==> config.mk <==
export PLATFORM = asap7
export DESIGN_NAME = rx_sync_ctrl
export DESIGN_NICKNAME = d
export VERILOG_FILES = /design/src/rtl/rx_sync_ctrl_pkg.sv /design/src/rtl/rx_sync_ctrl_cg_classify.sv /design/src/rtl/rx_sync_ctrl.sv
export SDC_FILE = /design/constraint.sdc
export NUM_CORES = 1
export LEC_CHECK = 0
export CORE_UTILIZATION = 50
export CORNER = TC
export DETAILED_ROUTE_END_ITERATION = 7
export DONT_BUFFER_PORTS = 1
export GPL_ROUTABILITY_DRIVEN = 0
export PLACE_DENSITY = 0.68
export SLEW_MARGIN = 20
export SYNTH_ARGS = -nofsm -noshare
export SYNTH_HDL_FRONTEND = slang
export SYNTH_HIERARCHICAL = 1
export SYNTH_MINIMUM_KEEP_SIZE = 0
export SYNTH_SLANG_ARGS = --single-unit
==> constraint.sdc <==
# times in ps, capacitances in fF
create_clock -name clk -period 600 [get_ports clk]
set_input_delay 30 -clock clk [delete_from_list [all_inputs] [get_ports clk]]
set_output_delay 30 -clock clk [all_outputs]
set_load 0.5 [all_outputs]
==> src/rtl/rx_sync_ctrl_pkg.sv <==
// Shared 8b/10b code-group constants and sync FSM state encodings for the receive sync block.
package rx_sync_ctrl_pkg;

  localparam logic [3:0] ST_LOSS_OF_SYNC     = 4'd0;
  localparam logic [3:0] ST_COMMA_DETECT_1   = 4'd1;
  localparam logic [3:0] ST_ACQUIRE_SYNC_1   = 4'd2;
  localparam logic [3:0] ST_COMMA_DETECT_2   = 4'd3;
  localparam logic [3:0] ST_ACQUIRE_SYNC_2   = 4'd4;
  localparam logic [3:0] ST_COMMA_DETECT_3   = 4'd5;
  localparam logic [3:0] ST_SYNC_ACQUIRED_1  = 4'd6;
  localparam logic [3:0] ST_SYNC_ACQUIRED_2  = 4'd7;
  localparam logic [3:0] ST_SYNC_ACQUIRED_2A = 4'd8;
  localparam logic [3:0] ST_SYNC_ACQUIRED_3  = 4'd9;
  localparam logic [3:0] ST_SYNC_ACQUIRED_3A = 4'd10;
  localparam logic [3:0] ST_SYNC_ACQUIRED_4  = 4'd11;
  localparam logic [3:0] ST_SYNC_ACQUIRED_4A = 4'd12;

  // Code-groups are abcdei_fghj with 'a' in bit 9.
  localparam logic [9:0] K28_5_NEG = 10'h0FA;
  localparam logic [9:0] K28_5_POS = 10'h305;

  // Control code-groups accepted as valid: K28.5, K23.7, K27.7, K29.7 in both disparities.
  localparam int K_NUM = 8;
  localparam logic [9:0] K_LIST [K_NUM] = '{
    10'h0FA, 10'h305, 10'h3A8, 10'h057, 10'h368, 10'h097, 10'h2E8, 10'h117
  };

  // 6b sub-block lookup: legal as RD- form, legal as RD+ form, and its 5b value.
  typedef struct packed {
    logic       in_n;
    logic       in_p;
    logic [4:0] x;
  } d6_t;

  localparam logic [1:0] D6_N = 2'b10;
  localparam logic [1:0] D6_P = 2'b01;
  localparam logic [1:0] D6_B = 2'b11;

  function automatic d6_t d6_lookup(input logic [5:0] s6);
    d6_t r;
    r = '0;
    case (s6)
      6'b100111: r = {D6_N, 5'd0};   6'b011000: r = {D6_P, 5'd0};
      6'b011101: r = {D6_N, 5'd1};   6'b100010: r = {D6_P, 5'd1};
      6'b101101: r = {D6_N, 5'd2};   6'b010010: r = {D6_P, 5'd2};
      6'b110001: r = {D6_B, 5'd3};
      6'b110101: r = {D6_N, 5'd4};   6'b001010: r = {D6_P, 5'd4};
      6'b101001: r = {D6_B, 5'd5};
      6'b011001: r = {D6_B, 5'd6};
      6'b111000: r = {D6_N, 5'd7};   6'b000111: r = {D6_P, 5'd7};
      6'b111001: r = {D6_N, 5'd8};   6'b000110: r = {D6_P, 5'd8};
      6'b100101: r = {D6_B, 5'd9};
      6'b010101: r = {D6_B, 5'd10};
      6'b110100: r = {D6_B, 5'd11};
      6'b001101: r = {D6_B, 5'd12};
      6'b101100: r = {D6_B, 5'd13};
      6'b011100: r = {D6_B, 5'd14};
      6'b010111: r = {D6_N, 5'd15};  6'b101000: r = {D6_P, 5'd15};
      6'b011011: r = {D6_N, 5'd16};  6'b100100: r = {D6_P, 5'd16};
      6'b100011: r = {D6_B, 5'd17};
      6'b010011: r = {D6_B, 5'd18};
      6'b110010: r = {D6_B, 5'd19};
      6'b001011: r = {D6_B, 5'd20};
      6'b101010: r = {D6_B, 5'd21};
      6'b011010: r = {D6_B, 5'd22};
      6'b111010: r = {D6_N, 5'd23};  6'b000101: r = {D6_P, 5'd23};
      6'b110011: r = {D6_N, 5'd24};  6'b001100: r = {D6_P, 5'd24};
      6'b100110: r = {D6_B, 5'd25};
      6'b010110: r = {D6_B, 5'd26};
      6'b110110: r = {D6_N, 5'd27};  6'b001001: r = {D6_P, 5'd27};
      6'b001110: r = {D6_B, 5'd28};
      6'b101110: r = {D6_N, 5'd29};  6'b010001: r = {D6_P, 5'd29};
      6'b011110: r = {D6_N, 5'd30};  6'b100001: r = {D6_P, 5'd30};
      6'b101011: r = {D6_N, 5'd31};  6'b010100: r = {D6_P, 5'd31};
      default:   r = '0;
    endcase
    return r;
  endfunction

  function automatic logic is_sync_acquired(input logic [3:0] st);
    return st inside {ST_SYNC_ACQUIRED_1, ST_SYNC_ACQUIRED_2, ST_SYNC_ACQUIRED_2A,
                      ST_SYNC_ACQUIRED_3, ST_SYNC_ACQUIRED_3A, ST_SYNC_ACQUIRED_4,
                      ST_SYNC_ACQUIRED_4A};
  endfunction

endpackage

==> src/rtl/rx_sync_ctrl_cg_classify.sv <==
// Combinational code-group classifier: comma, data and cgbad from SUDI and the current EVEN.
// Zero latency, no flow control.
module cg_classify
  import rx_sync_ctrl_pkg::*;
(
  input  logic [9:0] sudi,
  input  logic       even,
  output logic       comma,
  output logic       data,
  output logic       cgbad
);

  d6_t        s6;
  logic [3:0] f4;
  logic [2:0] ones6;
  logic       mid_neg, mid_pos, a7_neg, a7_pos, ok4_neg, ok4_pos, kcode;

  always_comb begin
    s6    = d6_lookup(sudi[9:4]);
    f4    = sudi[3:0];
    ones6 = 3'($countones(sudi[9:4]));
    // Running disparity between the sub-blocks, for each legal starting disparity.
    mid_neg = (s6.in_n && ones6 == 3'd3) || (s6.in_p && ones6 == 3'd2);
    mid_pos = (s6.in_n && ones6 == 3'd4) || (s6.in_p && ones6 == 3'd3);
    a7_neg  = s6.x inside {5'd17, 5'd18, 5'd20};
    a7_pos  = s6.x inside {5'd11, 5'd13, 5'd14};

    ok4_neg = 1'b0;
    case (f4)
      4'b1011, 4'b1001, 4'b0101, 4'b1100,
      4'b1101, 4'b1010, 4'b0110: ok4_neg = 1'b1;
      4'b1110:                   ok4_neg = !a7_neg;
      4'b0111:                   ok4_neg = a7_neg;
      default:                   ok4_neg = 1'b0;
    endcase

    ok4_pos = 1'b0;
    case (f4)
      4'b0100, 4'b1001, 4'b0101, 4'b0011,
      4'b0010, 4'b1010, 4'b0110: ok4_pos = 1'b1;
      4'b0001:                   ok4_pos = !a7_pos;
      4'b1000:                   ok4_pos = a7_pos;
      default:                   ok4_pos = 1'b0;
    endcase

    kcode = 1'b0;
    for (int i = 0; i < K_NUM; i++) begin
      if (sudi == K_LIST[i]) kcode = 1'b1;
    end

    data  = (mid_neg && ok4_neg) || (mid_pos && ok4_pos);
    comma = (sudi == K28_5_NEG) || (sudi == K28_5_POS);
    cgbad = !(data || kcode) || (comma && even);
  end

endmodule

==> src/rtl/rx_sync_ctrl.sv <==
// Receive code-group synchronisation FSM: acquires comma alignment, tracks EVEN and sync_status.
// One cycle SUDI to SUDI_q/EVEN/sync_status; no backpressure, one code-group per clk.
module rx_sync_ctrl
  import rx_sync_ctrl_pkg::*;
(
  input  logic       clk,
  input  logic       mr_main_reset,
  input  logic [9:0] SUDI,
  input  logic       signal_detect,
  output logic [9:0] SUDI_q,
  output logic       EVEN,
  output logic       sync_status,
  output logic [3:0] sync_state
);

  logic [3:0] state, state_nxt, up_st, alt_st, dn_st;
  logic [1:0] good_cnt, good_cnt_nxt;
  logic       comma, data, cgbad, even_nxt;

  cg_classify u_classify (
    .sudi  (SUDI),
    .even  (EVEN),
    .comma (comma),
    .data  (data),
    .cgbad (cgbad)
  );

  always_comb begin
    up_st  = ST_SYNC_ACQUIRED_1;
    alt_st = ST_SYNC_ACQUIRED_2A;
    dn_st  = ST_SYNC_ACQUIRED_3;
    case (state)
      ST_SYNC_ACQUIRED_3, ST_SYNC_ACQUIRED_3A: begin
        up_st = ST_SYNC_ACQUIRED_2; alt_st = ST_SYNC_ACQUIRED_3A; dn_st = ST_SYNC_ACQUIRED_4;
      end
      ST_SYNC_ACQUIRED_4, ST_SYNC_ACQUIRED_4A: begin
        up_st = ST_SYNC_ACQUIRED_3; alt_st = ST_SYNC_ACQUIRED_4A; dn_st = ST_LOSS_OF_SYNC;
      end
      default: ;
    endcase
  end

  always_comb begin
    state_nxt    = state;
    good_cnt_nxt = good_cnt;
    case (state)
      ST_LOSS_OF_SYNC:   if (comma) state_nxt = ST_COMMA_DETECT_1;
      ST_COMMA_DETECT_1: state_nxt = data ? ST_ACQUIRE_SYNC_1 : ST_LOSS_OF_SYNC;
      ST_COMMA_DETECT_2: state_nxt = data ? ST_ACQUIRE_SYNC_2 : ST_LOSS_OF_SYNC;
      ST_COMMA_DETECT_3: state_nxt = data ? ST_SYNC_ACQUIRED_1 : ST_LOSS_OF_SYNC;
      ST_ACQUIRE_SYNC_1: begin
        if (cgbad) state_nxt = ST_LOSS_OF_SYNC;
        else if (comma && !EVEN) state_nxt = ST_COMMA_DETECT_2;
      end
      ST_ACQUIRE_SYNC_2: begin
        if (cgbad) state_nxt = ST_LOSS_OF_SYNC;
        else if (comma && !EVEN) state_nxt = ST_COMMA_DETECT_3;
      end
      ST_SYNC_ACQUIRED_1: begin
        if (cgbad) begin
          state_nxt    = ST_SYNC_ACQUIRED_2;
          good_cnt_nxt = '0;
        end
      end
      ST_SYNC_ACQUIRED_2, ST_SYNC_ACQUIRED_2A, ST_SYNC_ACQUIRED_3,
      ST_SYNC_ACQUIRED_3A, ST_SYNC_ACQUIRED_4, ST_SYNC_ACQUIRED_4A: begin
        if (cgbad) begin
          state_nxt    = dn_st;
          good_cnt_nxt = '0;
        end else if (good_cnt == 2'd3) begin
          state_nxt    = up_st;
          good_cnt_nxt = '0;
        end else begin
          state_nxt    = alt_st;
          good_cnt_nxt = good_cnt + 2'd1;
        end
      end
      default: state_nxt = ST_LOSS_OF_SYNC;
    endcase

    if (!signal_detect) state_nxt = ST_LOSS_OF_SYNC;
    if (state_nxt == ST_LOSS_OF_SYNC) good_cnt_nxt = '0;

    // Entering a comma-detect state pins the comma to an even position.
    even_nxt = (state_nxt inside {ST_COMMA_DETECT_1, ST_COMMA_DETECT_2, ST_COMMA_DETECT_3})
               ? 1'b1 : !EVEN;
  end

  always_ff @(posedge clk or posedge mr_main_reset) begin
    if (mr_main_reset) begin
      state    <= ST_LOSS_OF_SYNC;
      good_cnt <= '0;
      EVEN     <= 1'b0;
      SUDI_q   <= '0;
    end else begin
      state    <= state_nxt;
      good_cnt <= good_cnt_nxt;
      EVEN     <= even_nxt;
      SUDI_q   <= SUDI;
    end
  end

  assign sync_status = is_sync_acquired(state);
  assign sync_state  = state;

endmodule

**Yosys cells after proc, flatten, opt, wreduce, memory -nomap -nowiden**

Memory sizes are Yosys's and may differ from the RTL's.
Index checks and enable logic that the tools add are counted.
Widths: inputs -> output; s select.

- Memories: 1
- Register bits after elaboration: 17
- Bits in latches: 0
- Memory bits (writable): 0
- ROM bits: 448

- Magnitude comparators: 0
- Divide/modulo/power cells: 0
- Reductions and logical operators: 31
- Equal/unequal tests: 48
- Bitwise operators: 0
- $mul: 0
- Multiplexer cells: 32
- Shift-type cells: 0
- $add $sub $neg: 6

Memories:

| name | words | width | rd ports | clocked after Yosys merged registers in | wr ports | RTL line | source |
|---|---|---|---|---|---|---|---|
| (no name shown) | 64 | 7 | 1 | 0 | 0 | rx_sync_ctrl_pkg.sv:42 | `case (s6)` |

Operators by type and width:

| operator | count |
|---|---|
| $eq 4x4->1 const B | 12 |
| $eq 10x10->1 const B | 4 |
| $eq 4x3->1 const B | 9 |
| $mux 4 | 9 |
| $pmux 4 s8 | 1 |
| $eq 10x8->1 const B | 2 |
| $eq 4x2->1 const B | 5 |
| $pmux 4 s2 | 2 |
| $eq 5x4->1 const B | 3 |
| $eq 5x5->1 const B | 3 |
| $reduce_or 7->1 | 2 |
| $eq 4x1->1 const B | 3 |
| $reduce_bool 3->1 | 4 |
| $eq 10x7->1 const B | 1 |
| $eq 10x9->1 const B | 1 |
| $mux 2 | 5 |
| $mux 1 | 9 |
| $logic_and 1x1->1 | 8 |
| $logic_not 4->1 | 2 |
| $reduce_bool 7->1 | 1 |
| $add 1x1->2 | 3 |
| $add 3x3->3 | 2 |
| $eq 3x2->1 const B | 2 |
| $logic_or 1x1->1 | 6 |
| other kinds (12) | 18 |

**Logic depth before layout (Yosys ltp)**

Gate-level depths: netlist of run 1.

- Word-level depth: 18
- Mapped depth: 14
- Mapped depth without buffers: 13

**Cells and area by module**

Netlist of run 1, hierarchy kept.

By module, submodules not included:

| module | cells an instance | times used | sequential area each (sq um) | area each (sq um) |
|---|---|---|---|---|
| rx_sync_ctrl | 103 | 1 | 6.444 | 14.726 |
| cg_classify | 90 | 1 | 0.000 | 9.156 |

**Worst setup path before layout of run 1**

Ideal clock, no wire load.

- Kind: input-to-reg
- From: input SUDI[5]
- To: register good_cnt[1]
- Setup slack: 154.3 ps
- Stages on the path: 13
- Buffers on the path: 0
- Required time: 571.9 ps
- Arrival time: 417.6 ps
- Cell sequence: FAx1 INVx1 FAx1 XNOR2x2 OR3x1 OAI21x1 AO22x2 NOR3x1 OR4x1 OA31x2 OA221x2 AND4x2 AOI211x1

- Cells in the longest elaborated chain, start to end: 18

Ends and longest elaborated chain:

| what | RTL line | source |
|---|---|---|
| from (decl) | rx_sync_ctrl.sv:8 | `input logic [9:0] SUDI,` |
| parallel branches: the longest is 11 deep, another holds $mem_v2 64x7 | n/a |  |
| $logic_or 1x1->1 * | rx_sync_ctrl_cg_classify.sv:53 | `cgbad = !(data \|\| kcode) \|\| (comma && even);` |
| net cgbad | rx_sync_ctrl.sv:18 | `logic comma, data, cgbad, even_nxt;` |
| $mux 4, on equally long branches | n/a |  |
| $pmux 4 s8 | rx_sync_ctrl.sv:46 | `case (state)` |
| $mux 4 | rx_sync_ctrl.sv:81 | `if (!signal_detect) state_nxt = ST_LOSS_OF_SYNC;` |
| $logic_not 4->1 | rx_sync_ctrl.sv:82 | `if (state_nxt == ST_LOSS_OF_SYNC) good_cnt_nxt = '0;` |
| $ne 3x3->1 (no source line) or $reduce_bool 3->1 (tied branches) | n/a |  |
| $reduce_and 2->1 (no source line) | n/a |  |
| to (signal assigned) | rx_sync_ctrl.sv:97 | `good_cnt <= good_cnt_nxt;` |
| to (decl) | rx_sync_ctrl.sv:17 | `logic [1:0] good_cnt, good_cnt_nxt;` |

Mark *: on every way through the listed nets, which the timed path passes.
A chain may end at the register's enable or synchronous reset.

**Final worst setup path of run 1**

- From: input SUDI[7]
- To: register good_cnt[1]

The elaborated chain is that of the path after synthesis.

==> impl_metrics.env, run 1 <==
export IMPL_status="finished clean"
export IMPL_grt_pass1_wl_um=816
export IMPL_clock_latency_ps=46
export IMPL_cp_end_kind="flip-flop"
export IMPL_min_period_ps=417.2
export IMPL_timing_slew_headroom_pct=54.32
export IMPL_cts_resized=0
export IMPL_finalSetupTns_ps=0
export IMPL_dp_slack_ps=129.6
export IMPL_cts_root_buf="BUFx2"
export IMPL_start_util_pct=51.59
export IMPL_grt_pass1_vias=1836
export IMPL_critPathMostFrequentCell="FAx1"
export IMPL_finalCritPeriodShare_pct=69.53
export IMPL_final_util_pct=58.83
export IMPL_fin_ws_ps=182.8
export IMPL_cts_buffers_inserted=3
export IMPL_leakagePower_nw=19.82
export IMPL_synth_ff_type="DFFASRHQNx1"
export IMPL_hpwl_um=373.1
export IMPL_clk_path_buf_depth=2
export IMPL_nets=250
export IMPL_viasPerCell=6.813
export IMPL_cts_setup_buffers=0
export IMPL_dr_pass1_iters=2
export IMPL_num_antenna_cells=0
export IMPL_cp_max_fo=16
export IMPL_die_area_um2=79.41
export IMPL_area_growth_pct=14.04
export IMPL_wl_per_cell_um=1.729
export IMPL_power_density_nw_per_um2=2831
export IMPL_htreeDepth=1
export IMPL_clock_sinks=17
export IMPL_io_buffers=0
export IMPL_hold_path_class="input pin to flip-flop"
export IMPL_synth_distinct_cells=38
export IMPL_slowest_stage="FAx1"
export IMPL_core_area_um2=46.29
export IMPL_worstPathCellList="FAx1 > INVx1 > FAx1 > XNOR2x2 > OR3x1 > OAI21x1 > AO22x2 > NOR3x1 > OR4x1 > OA31x2 > OA221x2 > AND4x2 > AOI211x1"
export IMPL_fin_worst_skew_ps=3.232
export IMPL_syn_area_um2=23.88
export IMPL_clkTransAtPathRegs_ps=31
export IMPL_critPathKind="input pin to flip-flop"
export IMPL_die_w_um=8.911
export IMPL_post_route_drc_count=0
export IMPL_die_h_um=8.911
export IMPL_grt_max_degree=18
export IMPL_cp_arrival_ps=444
export IMPL_drtIter0Drc=55
export IMPL_synth_area_per_cell_um2=0.1237
export IMPL_synth_seq_cells=17
export IMPL_drv_slew=0
export IMPL_postSynthCellCount=193
export IMPL_setup_viol=0
export IMPL_seq_area_frac_synth_pct=26.98
export IMPL_cpPeakStageDelay_ps=62
export IMPL_worst_pin_slew_ps=146.2
export IMPL_startpoint_type="input pin"
export IMPL_ios=29
export IMPL_layout_drive_gt1_share_pct=31.62
export IMPL_cts_tree="built"
export IMPL_synthTopCellsByArea="DFFASRHQNx1 27%, AND4x1 6.0%, AO21x1 5.9%"
export IMPL_max_freq_mhz=2397
export IMPL_finalHoldViolCount=0
export IMPL_async_reset_ff_share_pct=100.0
export IMPL_peakVddDrop_mv=0.9034
export IMPL_rows=25
export IMPL_cts_hold_buf=33
export IMPL_grt_usage_pct=7.892
export IMPL_synth_top_area_share_pct=26.98
export IMPL_synth_most_common_cell="INVx1"
export IMPL_synth_largest_area_cell="DFFASRHQNx1"
export IMPL_vias=1935
export IMPL_p_total_w=0.00007711
export IMPL_yosys_top_cells_count="31 x INVx1, 17 x DFFASRHQNx1, 16 x AO21x1"
export IMPL_ant_nets=0
export IMPL_cp_required_ps=627
export IMPL_grt_ovfl_total=0
export IMPL_drv_cap=0
export IMPL_rsz0062_at_grt="no"
export IMPL_yosys_warnings=33
export IMPL_fillerInstances=252
export IMPL_wl_um=491
## cell families (layout without fill, tap and decap cells)
logic type	count (synthesis)	count (layout)	share of synthesized area, %
AOI/OAI and AO/OA	47	47	22.34
buffers and inverters	46	71	13.74
and+or+nand+nor	71	71	29.24
xor gates and xnor gates	7	7	4.701
other	1	17	0.1832
DFF	17	17	26.98
adders and majority gates	4	4	2.808
## state kept, by name (all words and copies together) (netlist names)
register	flops
sync_state	4
good_cnt	2
EVEN	1
SUDI_q	10
## metrics by stage
stage,hold slack (ps),cells,area [um2]
floorplan,19.62,209,24.58
global placement,19.91,247,24.41
detailed placement,19.91,247,24.41
CTS,3.183,284,27.24
global route,1.574,284,27.24
finish,3.850,284,27.24
## cell usage in the layout, fill, tap and decap left out, types with 2 or more instances in the layout
cell type | synthesis | final
AND2x2 | 5 | 5
AND3x1 | 9 | 9
AND4x1 | 14 | 14
AND4x2 | 3 | 3
AND5x1 | 4 | 4
AO21x1 | 16 | 16
AOI211x1 | 3 | 3
AOI21x1 | 5 | 5
BUFx2 | 2 | 36
DFFASRHQNx1 | 17 | 17
FAx1 | 2 | 2
INVx1 | 31 | 31
MAJx2 | 2 | 2
NAND2x1 | 8 | 8
NOR2x1 | 9 | 9
NOR3x1 | 3 | 3
OA211x2 | 3 | 3
OA21x2 | 7 | 7
OAI21x1 | 7 | 7
OR2x2 | 3 | 3
OR3x1 | 6 | 6
OR4x1 | 4 | 4
OR5x1 | 3 | 3
TIEHIx1 | 1 | 17
XNOR2x2 | 3 | 3
XOR2x2 | 4 | 4
## per-layer routing
metal	wire length [um]	track usage (%)	up-vias
M1	-	-	735
M2	166	17.48	1032
M3	235	16.03	147
M4	71	2.781	21
M5	18	1.923	0
M6	0	0	0
M7	0	0	-
## final timing paths
kind / start / to / slack [ps] / cells after the start
setup / recovery: SUDI[7] / good_cnt[1] / 183 / 13
hold / removal: signal_detect / sync_state[3] / 4 / 2
hold reg to reg: EVEN / EVEN / 72 / 1
max in group asynchronous: mr_main_reset / SUDI_q[8] / 559 / 2
setup reg to reg: EVEN / good_cnt[1] / 288 / 8
min in group asynchronous: mr_main_reset / SUDI_q[3] / 14 / 2
## critical path, delay by kind of cell
kind	cells	cell delay (ps)
and+or+nand+nor	4	121
buffers and inverters	1	20
adders and majority gates	2	104
AOI/OAI and AO/OA	5	119
xor gates and xnor gates	1	46
## power breakdown
group / internal (W) / switching, W / leakage [nW]
Combinational: 0.0000143 / 0.0000140 / 16.5
Sequential: 0.0000249 / 0.000000543 / 2.85
Clock: 0.0000121 / 0.0000112 / 0.512
## area by class of cell
cell class                 count  area, um2  share of cell area [%]
inverter                      34      1.648                   6.049
tap                           50      1.458                   5.353
timing repair buffer          33      2.406                   8.833
sequential                    17      6.444                   23.66
tie                           17     0.7436                   2.730
clock buffer                   4     0.4228                   1.552
multi-input combinational    129      14.11                   51.82
No activity file was read; power rests on OpenSTA's default activity.
==> inputs of run 2 (changes only) <==
--- a/config.mk
+++ b/config.mk
@@ -10,7 +10,7 @@
 export DETAILED_ROUTE_END_ITERATION = 7
 export DONT_BUFFER_PORTS = 1
 export GPL_ROUTABILITY_DRIVEN = 0
-export PLACE_DENSITY = 0.68
+export PLACE_DENSITY = 0.7
 export SLEW_MARGIN = 20
 export SYNTH_ARGS = -nofsm -noshare
 export SYNTH_HDL_FRONTEND = slang
==> constraint.sdc (replaced) <==
# times in ps, capacitances in fF
create_clock -name clk -period 370 [get_ports clk]
set_input_delay 18.5 -clock clk [delete_from_list [all_inputs] [get_ports clk]]
set_output_delay 18.5 -clock clk [all_outputs]
set_load 0.5 [all_outputs]
==> run 2 against run 1 <==
- the run now ends with negative setup slack unresolved
- wire length up 6.3%
- sequential power rose by 62%
- via count up 8.1%
- worst setup slack worse by 200 ps
- non-clock buffer count rose by 25
- clock-buffer cell count unchanged
- global-route usage increased by 0.29 points
- register-to-register slack lost 220 ps
- final area rose by 9.0%
- combinational power grew 140%
==> impl_metrics.env, run 2 (synthesized netlist as in run 1, its figures left out) <==
export IMPL_p_total_w=0.0001378
export IMPL_max_freq_mhz=2603
export IMPL_leakagePower_nw=23.73
export IMPL_clock_latency_ps=45
export IMPL_rsz0062_at_grt="yes"
export IMPL_cts_buffers_inserted=3
export IMPL_mostFrequentLayoutCells="39 x BUFx2, 29 x INVx1, 21 x BUFx3, 17 x DFFASRHQNx1, 17 x TIEHIx1"
export IMPL_htreeDepth=1
export IMPL_failed_checks="negative setup slack"
export IMPL_crit_start="SUDI[5]"
export IMPL_nets=275
export IMPL_wl_um=522
export IMPL_layout_drive_gt1_share_pct=39.77
export IMPL_critPathKind="input pin to flip-flop"
export IMPL_multiInputGateArea_um2=14.36
export IMPL_wl_per_cell_um=1.689
export IMPL_final_common_cell="BUFx2"
export IMPL_setup_viol=4
export IMPL_clock_sinks=17
export IMPL_finalCritPeriodShare_pct=103.8
export IMPL_timing_slew_headroom_pct=55.02
export IMPL_core_area_um2=46.29
export IMPL_cp_required_ps=396
export IMPL_io_buffers=0
export IMPL_hold_path_class="input pin to asynchronous set/reset pin"
export IMPL_rr_startpoint="sync_state[1]"
export IMPL_die_h_um=8.911
export IMPL_rows=25
export IMPL_hpwl_um=384.6
export IMPL_fin_worst_skew_ps=3.331
export IMPL_cp_max_fo=12
export IMPL_area_growth_pct=24.30
export IMPL_grt_usage_pct=8.184
export IMPL_finalHoldViolCount=0
export IMPL_status="finished, violations left"
export IMPL_drv_cap=0
export IMPL_min_period_ps=384.2
export IMPL_die_area_um2=79.41
export IMPL_cp_arrival_ps=410
export IMPL_vias=2091
export IMPL_seq_area_um2=6.444
export IMPL_clkTransAtPathRegs_ps=29
export IMPL_fin_ws_ps=-14.20
export IMPL_worst_pin_slew_ps=143.9
export IMPL_clk_path_buf_depth=2
export IMPL_num_antenna_cells=0
export IMPL_power_density_nw_per_um2=4643
export IMPL_final_util_pct=64.13
export IMPL_peakVddDrop_mv=1.267
export IMPL_cts_root_buf="BUFx2"
export IMPL_cp_end_kind="flip-flop"
export IMPL_viasPerCell=6.767
export IMPL_drv_slew=0
export IMPL_start_util_pct=51.59
export IMPL_ant_nets=0
export IMPL_grt_ovfl_total=0
export IMPL_grt_pass1_wl_um=846
export IMPL_fillerInstances=256
export IMPL_post_route_drc_count=0
export IMPL_regMostFlops="SUDI_q"
export IMPL_die_w_um=8.911
export IMPL_largest_register_ffs=10
export IMPL_dr_pass1_iters=4
export IMPL_cts_tree="built"
export IMPL_grt_max_degree=18
export IMPL_ios=29
export IMPL_grt_pass1_vias=1886
export IMPL_startpoint_type="input pin"
export IMPL_drtIter0Drc=57
run 2: cell count changes in the layout (fill, tap and decap cells not counted), sizes merged:
cell | before | now
BUF | 37 | 62
run 2: through the flow:
stage | cell area, um2 | setup TNS, ps | hold WS, ps | setup WS, ps | std cells
floorplan | 24.58 | -185.7 | 8.124 | -59.99 | 209
global placement | 26.16 | -292.3 | 8.467 | -58.79 | 267
detailed placement | 26.16 | -345.8 | 8.452 | -65.01 | 267
CTS | 29.09 | -22.32 | 3.120 | -10.23 | 307
global route | 29.68 | -89.50 | 2.320 | -25.37 | 309
finish | 29.68 | -38.90 | 3.483 | -14.20 | 309
run 2: worst paths after layout:
path                                to  cells after the start  slack (ps)
hold / removal               SUDI_q[6]                      2           3
max in group asynchronous  good_cnt[0]                      2         339
min in group clk             SUDI_q[6]                      3           4
setup / recovery           good_cnt[1]                     14         -14
setup reg to reg           good_cnt[1]                      6          65
hold reg to reg                   EVEN                      1          71
run 2: report_power, final:
part / switching, W / total (W) / internal (W) / leakage, nW
registers: 0.000000868 / 0.0000412 / 0.0000404 / 2.85
clock network: 0.0000167 / 0.0000277 / 0.0000110 / 0.273
logic: 0.0000288 / 0.0000689 / 0.0000400 / 20.6
total: 0.0000464 / 0.000138 / 0.0000914 / 23.7
run 2: area by class of cell:
type	count	share of cell area [%]
Timing Repair Buffer	58	15.77
Inverter	34	5.747
Multi-Input combinational cell	129	48.38
Tap cell	50	4.912
Tie cell	17	2.505
Clock buffer	4	0.9823
Sequential cell	17	21.71
run 2: metal layers:
metal	global-route usage, %	wire length, um
M4	2.361	58
M7	0	0
M5	1.868	21
M6	0	0
M3	16.60	259
M2	18.71	183
run 2: repair_timing:
action                     in CTS  in global routing
pin swaps                       3                  5
setup endpoints to repair       4                  7
hold buffers                   36                  0
setup buffers                   0                  3
resized for setup               1                  8
hold endpoints to repair       32                  0
run 2: critical path: stages:
cell and delay [ps]:
FAx1 43, INVx1 20, FAx1 40, BUFx3 25, XNOR2x2 34, OR3x1 31, OAI21x1 11, AO22x2 30
NOR3x2 21, OR4x1 37, OA31x2 30, OA221x2 32, AND4x2 20, AOI211x1 14
==> inputs of run 3 (changes only) <==
--- a/config.mk
+++ b/config.mk
@@ -11,9 +11,12 @@
 export DONT_BUFFER_PORTS = 1
 export GPL_ROUTABILITY_DRIVEN = 0
 export PLACE_DENSITY = 0.7
+export SETUP_SLACK_MARGIN = 5.0
+export SKIP_LAST_GASP = 1
 export SLEW_MARGIN = 20
 export SYNTH_ARGS = -nofsm -noshare
 export SYNTH_HDL_FRONTEND = slang
 export SYNTH_HIERARCHICAL = 1
 export SYNTH_MINIMUM_KEEP_SIZE = 0
 export SYNTH_SLANG_ARGS = --single-unit
+export TNS_END_PERCENT = 30
==> run 3 against run 2 <==
- the flow still finishes with violations (negative setup slack)
- clock-buffer cell count unchanged
- die area did not move
- register-to-register slack about the same
- worst setup slack gained 4.5 ps
- cell count is 1.3% lower
- via count is 3.9% lower
- clock skew down 0.10 ps
- first-iteration DRC count is 40% lower
- total power down 7.4%
- sequential power is essentially flat
- core utilization down 1.6 points
- largest cell class unchanged
==> impl_metrics.env, run 3 (synthesized netlist as in run 1, its figures left out) <==
export IMPL_cp_arrival_ps=405
export IMPL_htreeDepth=1
export IMPL_critPathMostFrequentCell="FAx1"
export IMPL_critPathKind="input pin to flip-flop"
export IMPL_finalCritPeriodShare_pct=102.6
export IMPL_layout_drive_gt1_share_pct=37.25
export IMPL_area_growth_pct=21.12
export IMPL_cp_end_kind="flip-flop"
export IMPL_nets=271
export IMPL_rsz0062_at_grt="yes"
export IMPL_cp_required_ps=395
export IMPL_ant_nets=0
export IMPL_hold_end="SUDI_q[5]"
export IMPL_power_frac_comb_pct=46.2
export IMPL_p_int_w=0.00008502
export IMPL_start_util_pct=51.59
export IMPL_grt_pass1_wl_um=800
export IMPL_drv_cap=0
export IMPL_finalSetupTns_ps=-22.76
export IMPL_min_period_ps=379.7
export IMPL_regMostFlops="SUDI_q"
export IMPL_post_route_drc_count=0
export IMPL_hold_path_class="input pin to flip-flop"
export IMPL_worst_path_buf_inv=2
export IMPL_cp_depth=14
export IMPL_drtIter0Drc=34
export IMPL_largest_register_ffs=10
export IMPL_cts_buffers_inserted=3
export IMPL_cts_tree="built"
export IMPL_clk_path_buf_depth=2
export IMPL_failed_checks="negative setup slack"
export IMPL_leakagePower_nw=22.64
export IMPL_final_common_cell="BUFx2"
export IMPL_grt_max_degree=18
export IMPL_status="finished, violations left"
export IMPL_fillerInstances=246
export IMPL_p_switching_w=0.00004256
export IMPL_worstPathCellList="FAx1 > INVx1 > FAx1 > BUFx3 > XNOR2x2 > OR3x1 > OAI21x1 > AO22x2 > NOR3x1 > OR4x1 > OA31x2 > OA221x2 > AND4x2 > AOI211x1"
export IMPL_grt_pass1_vias=1880
export IMPL_mostFrequentLayoutCells="38 x BUFx2, 31 x INVx1, 20 x BUFx3, 17 x DFFASRHQNx1, 17 x TIEHIx1"
export IMPL_fin_worst_skew_ps=3.231
export IMPL_cpPeakStageDelay_ps=41
export IMPL_clock_sinks=17
export IMPL_cts_root_buf="BUFx2"
export IMPL_cts_setup_buffers=0
export IMPL_drv_slew=0
export IMPL_clock_latency_ps=44
export IMPL_hpwl_um=385.2
export IMPL_io_buffers=0
export IMPL_finalHoldViolCount=0
export IMPL_slowest_stage="FAx1"
export IMPL_power_frac_seq_pct=32.3
export IMPL_fin_ws_ps=-9.654
export IMPL_setup_viol=3
export IMPL_seq_area_um2=6.444
export IMPL_path_delay_family="compound AO/OA/AOI/OAI gates"
export IMPL_multiInputGateArea_um2=14.11
export IMPL_die_h_um=8.911
export IMPL_ios=29
export IMPL_die_w_um=8.911
export IMPL_max_freq_mhz=2634
export IMPL_peakVddDrop_mv=1.821
export IMPL_switching_share_pct=33.35
export IMPL_reg2reg_setup_slack_ps=65
export IMPL_rr_startpoint="sync_state[1]"
export IMPL_num_antenna_cells=0
export IMPL_grt_usage_pct=7.738
export IMPL_startpoint_type="input pin"
export IMPL_worst_pin_slew_ps=149.9
export IMPL_clkTransAtPathRegs_ps=29
export IMPL_dp_slack_ps=-63.17
export IMPL_p_clk_share_pct=21.5
export IMPL_rows=25
export IMPL_hp_start="SUDI[5]"
export IMPL_whs_path_depth=3
export IMPL_power_density_nw_per_um2=4411
export IMPL_grt_ovfl_total=0
export IMPL_die_area_um2=79.41
export IMPL_cp_max_fo=12
export IMPL_wl_um=501
export IMPL_timing_slew_headroom_pct=53.17
export IMPL_wl_per_cell_um=1.643
export IMPL_viasPerCell=6.590
export IMPL_core_area_um2=46.29
export IMPL_vias=2010
export IMPL_dr_pass1_iters=3
export IMPL_worstReg2RegEnd="good_cnt[1]"
export IMPL_r2r_cells=6
-- run 3: layer usage --
layer | part of all wire, % | wire (um) | global-route usage [%]
M4 | 9.4 | 47 | 2.151
M7 | 0 | 0 | 0
M5 | 4.6 | 23 | 2.088
M6 | 0 | 0 | 0
M3 | 49 | 246 | 16.40
M2 | 37 | 183 | 16.66
-- run 3: worst min-delay path, cell delays in order --
cell,delay (ps)
BUFx2,15
BUFx2,17
BUFx2,17
-- run 3: worst max-delay path by stage --
stage	slack, ps	start	to
2_1_floorplan	-60	SUDI[5]	good_cnt[1]
3_3_place_gp	-59	SUDI[5]	good_cnt[1]
3_5_place_dp	-63	SUDI[5]	good_cnt[1]
4_1_cts	-8	SUDI[5]	good_cnt[1]
5_1_grt	-24	SUDI[5]	good_cnt[1]
6_report	-10	SUDI[5]	good_cnt[1]
-- run 3: cell type report --
class	instances	share of cell area [%]
Clock buffer	4	1.008
Inverter	34	5.696
Multi-Input combinational cell	129	48.79
Sequential cell	17	22.28
Tap cell	50	5.040
Tie cell	17	2.571
Timing Repair Buffer	54	14.62
-- run 3: what timing repair did --
action	in CTS	in global routing
endpoints found under the setup margin	4	6
gates resized for setup	0	0
hold endpoints to repair	32	0
hold buffers	34	0
cloned	0	0
pin swaps	1	1
-- run 3: per-stage QoR --
stage | std cells | hold WS, ps | instance area [um2] | total power, W | util (%)
after CTS | 305 | 3.528 | 28.93 | 0.0001285 | 62.49
final | 305 | 4.992 | 28.93 | 0.0001276 | 62.49
after detailed placement | 267 | 8.484 | 26.16 | 0.00009502 | 56.50
after floorplan | 209 | 8.124 | 24.58 | 0.00008339 | -
after global routing | 305 | 3.604 | 28.93 | 0.0001318 | 62.49
after global placement | 267 | 8.473 | 26.16 | 0.00009438 | 56.50
-- run 3: power groups by stage --
stage               logic [W]  registers [W]  clock network (W)
finish              0.0000589      0.0000412          0.0000274
global route        0.0000614      0.0000413          0.0000292
CTS                 0.0000589      0.0000412          0.0000284
detailed placement  0.0000526      0.0000425                  0
global placement    0.0000519      0.0000424                  0
floorplan           0.0000411      0.0000423                  0
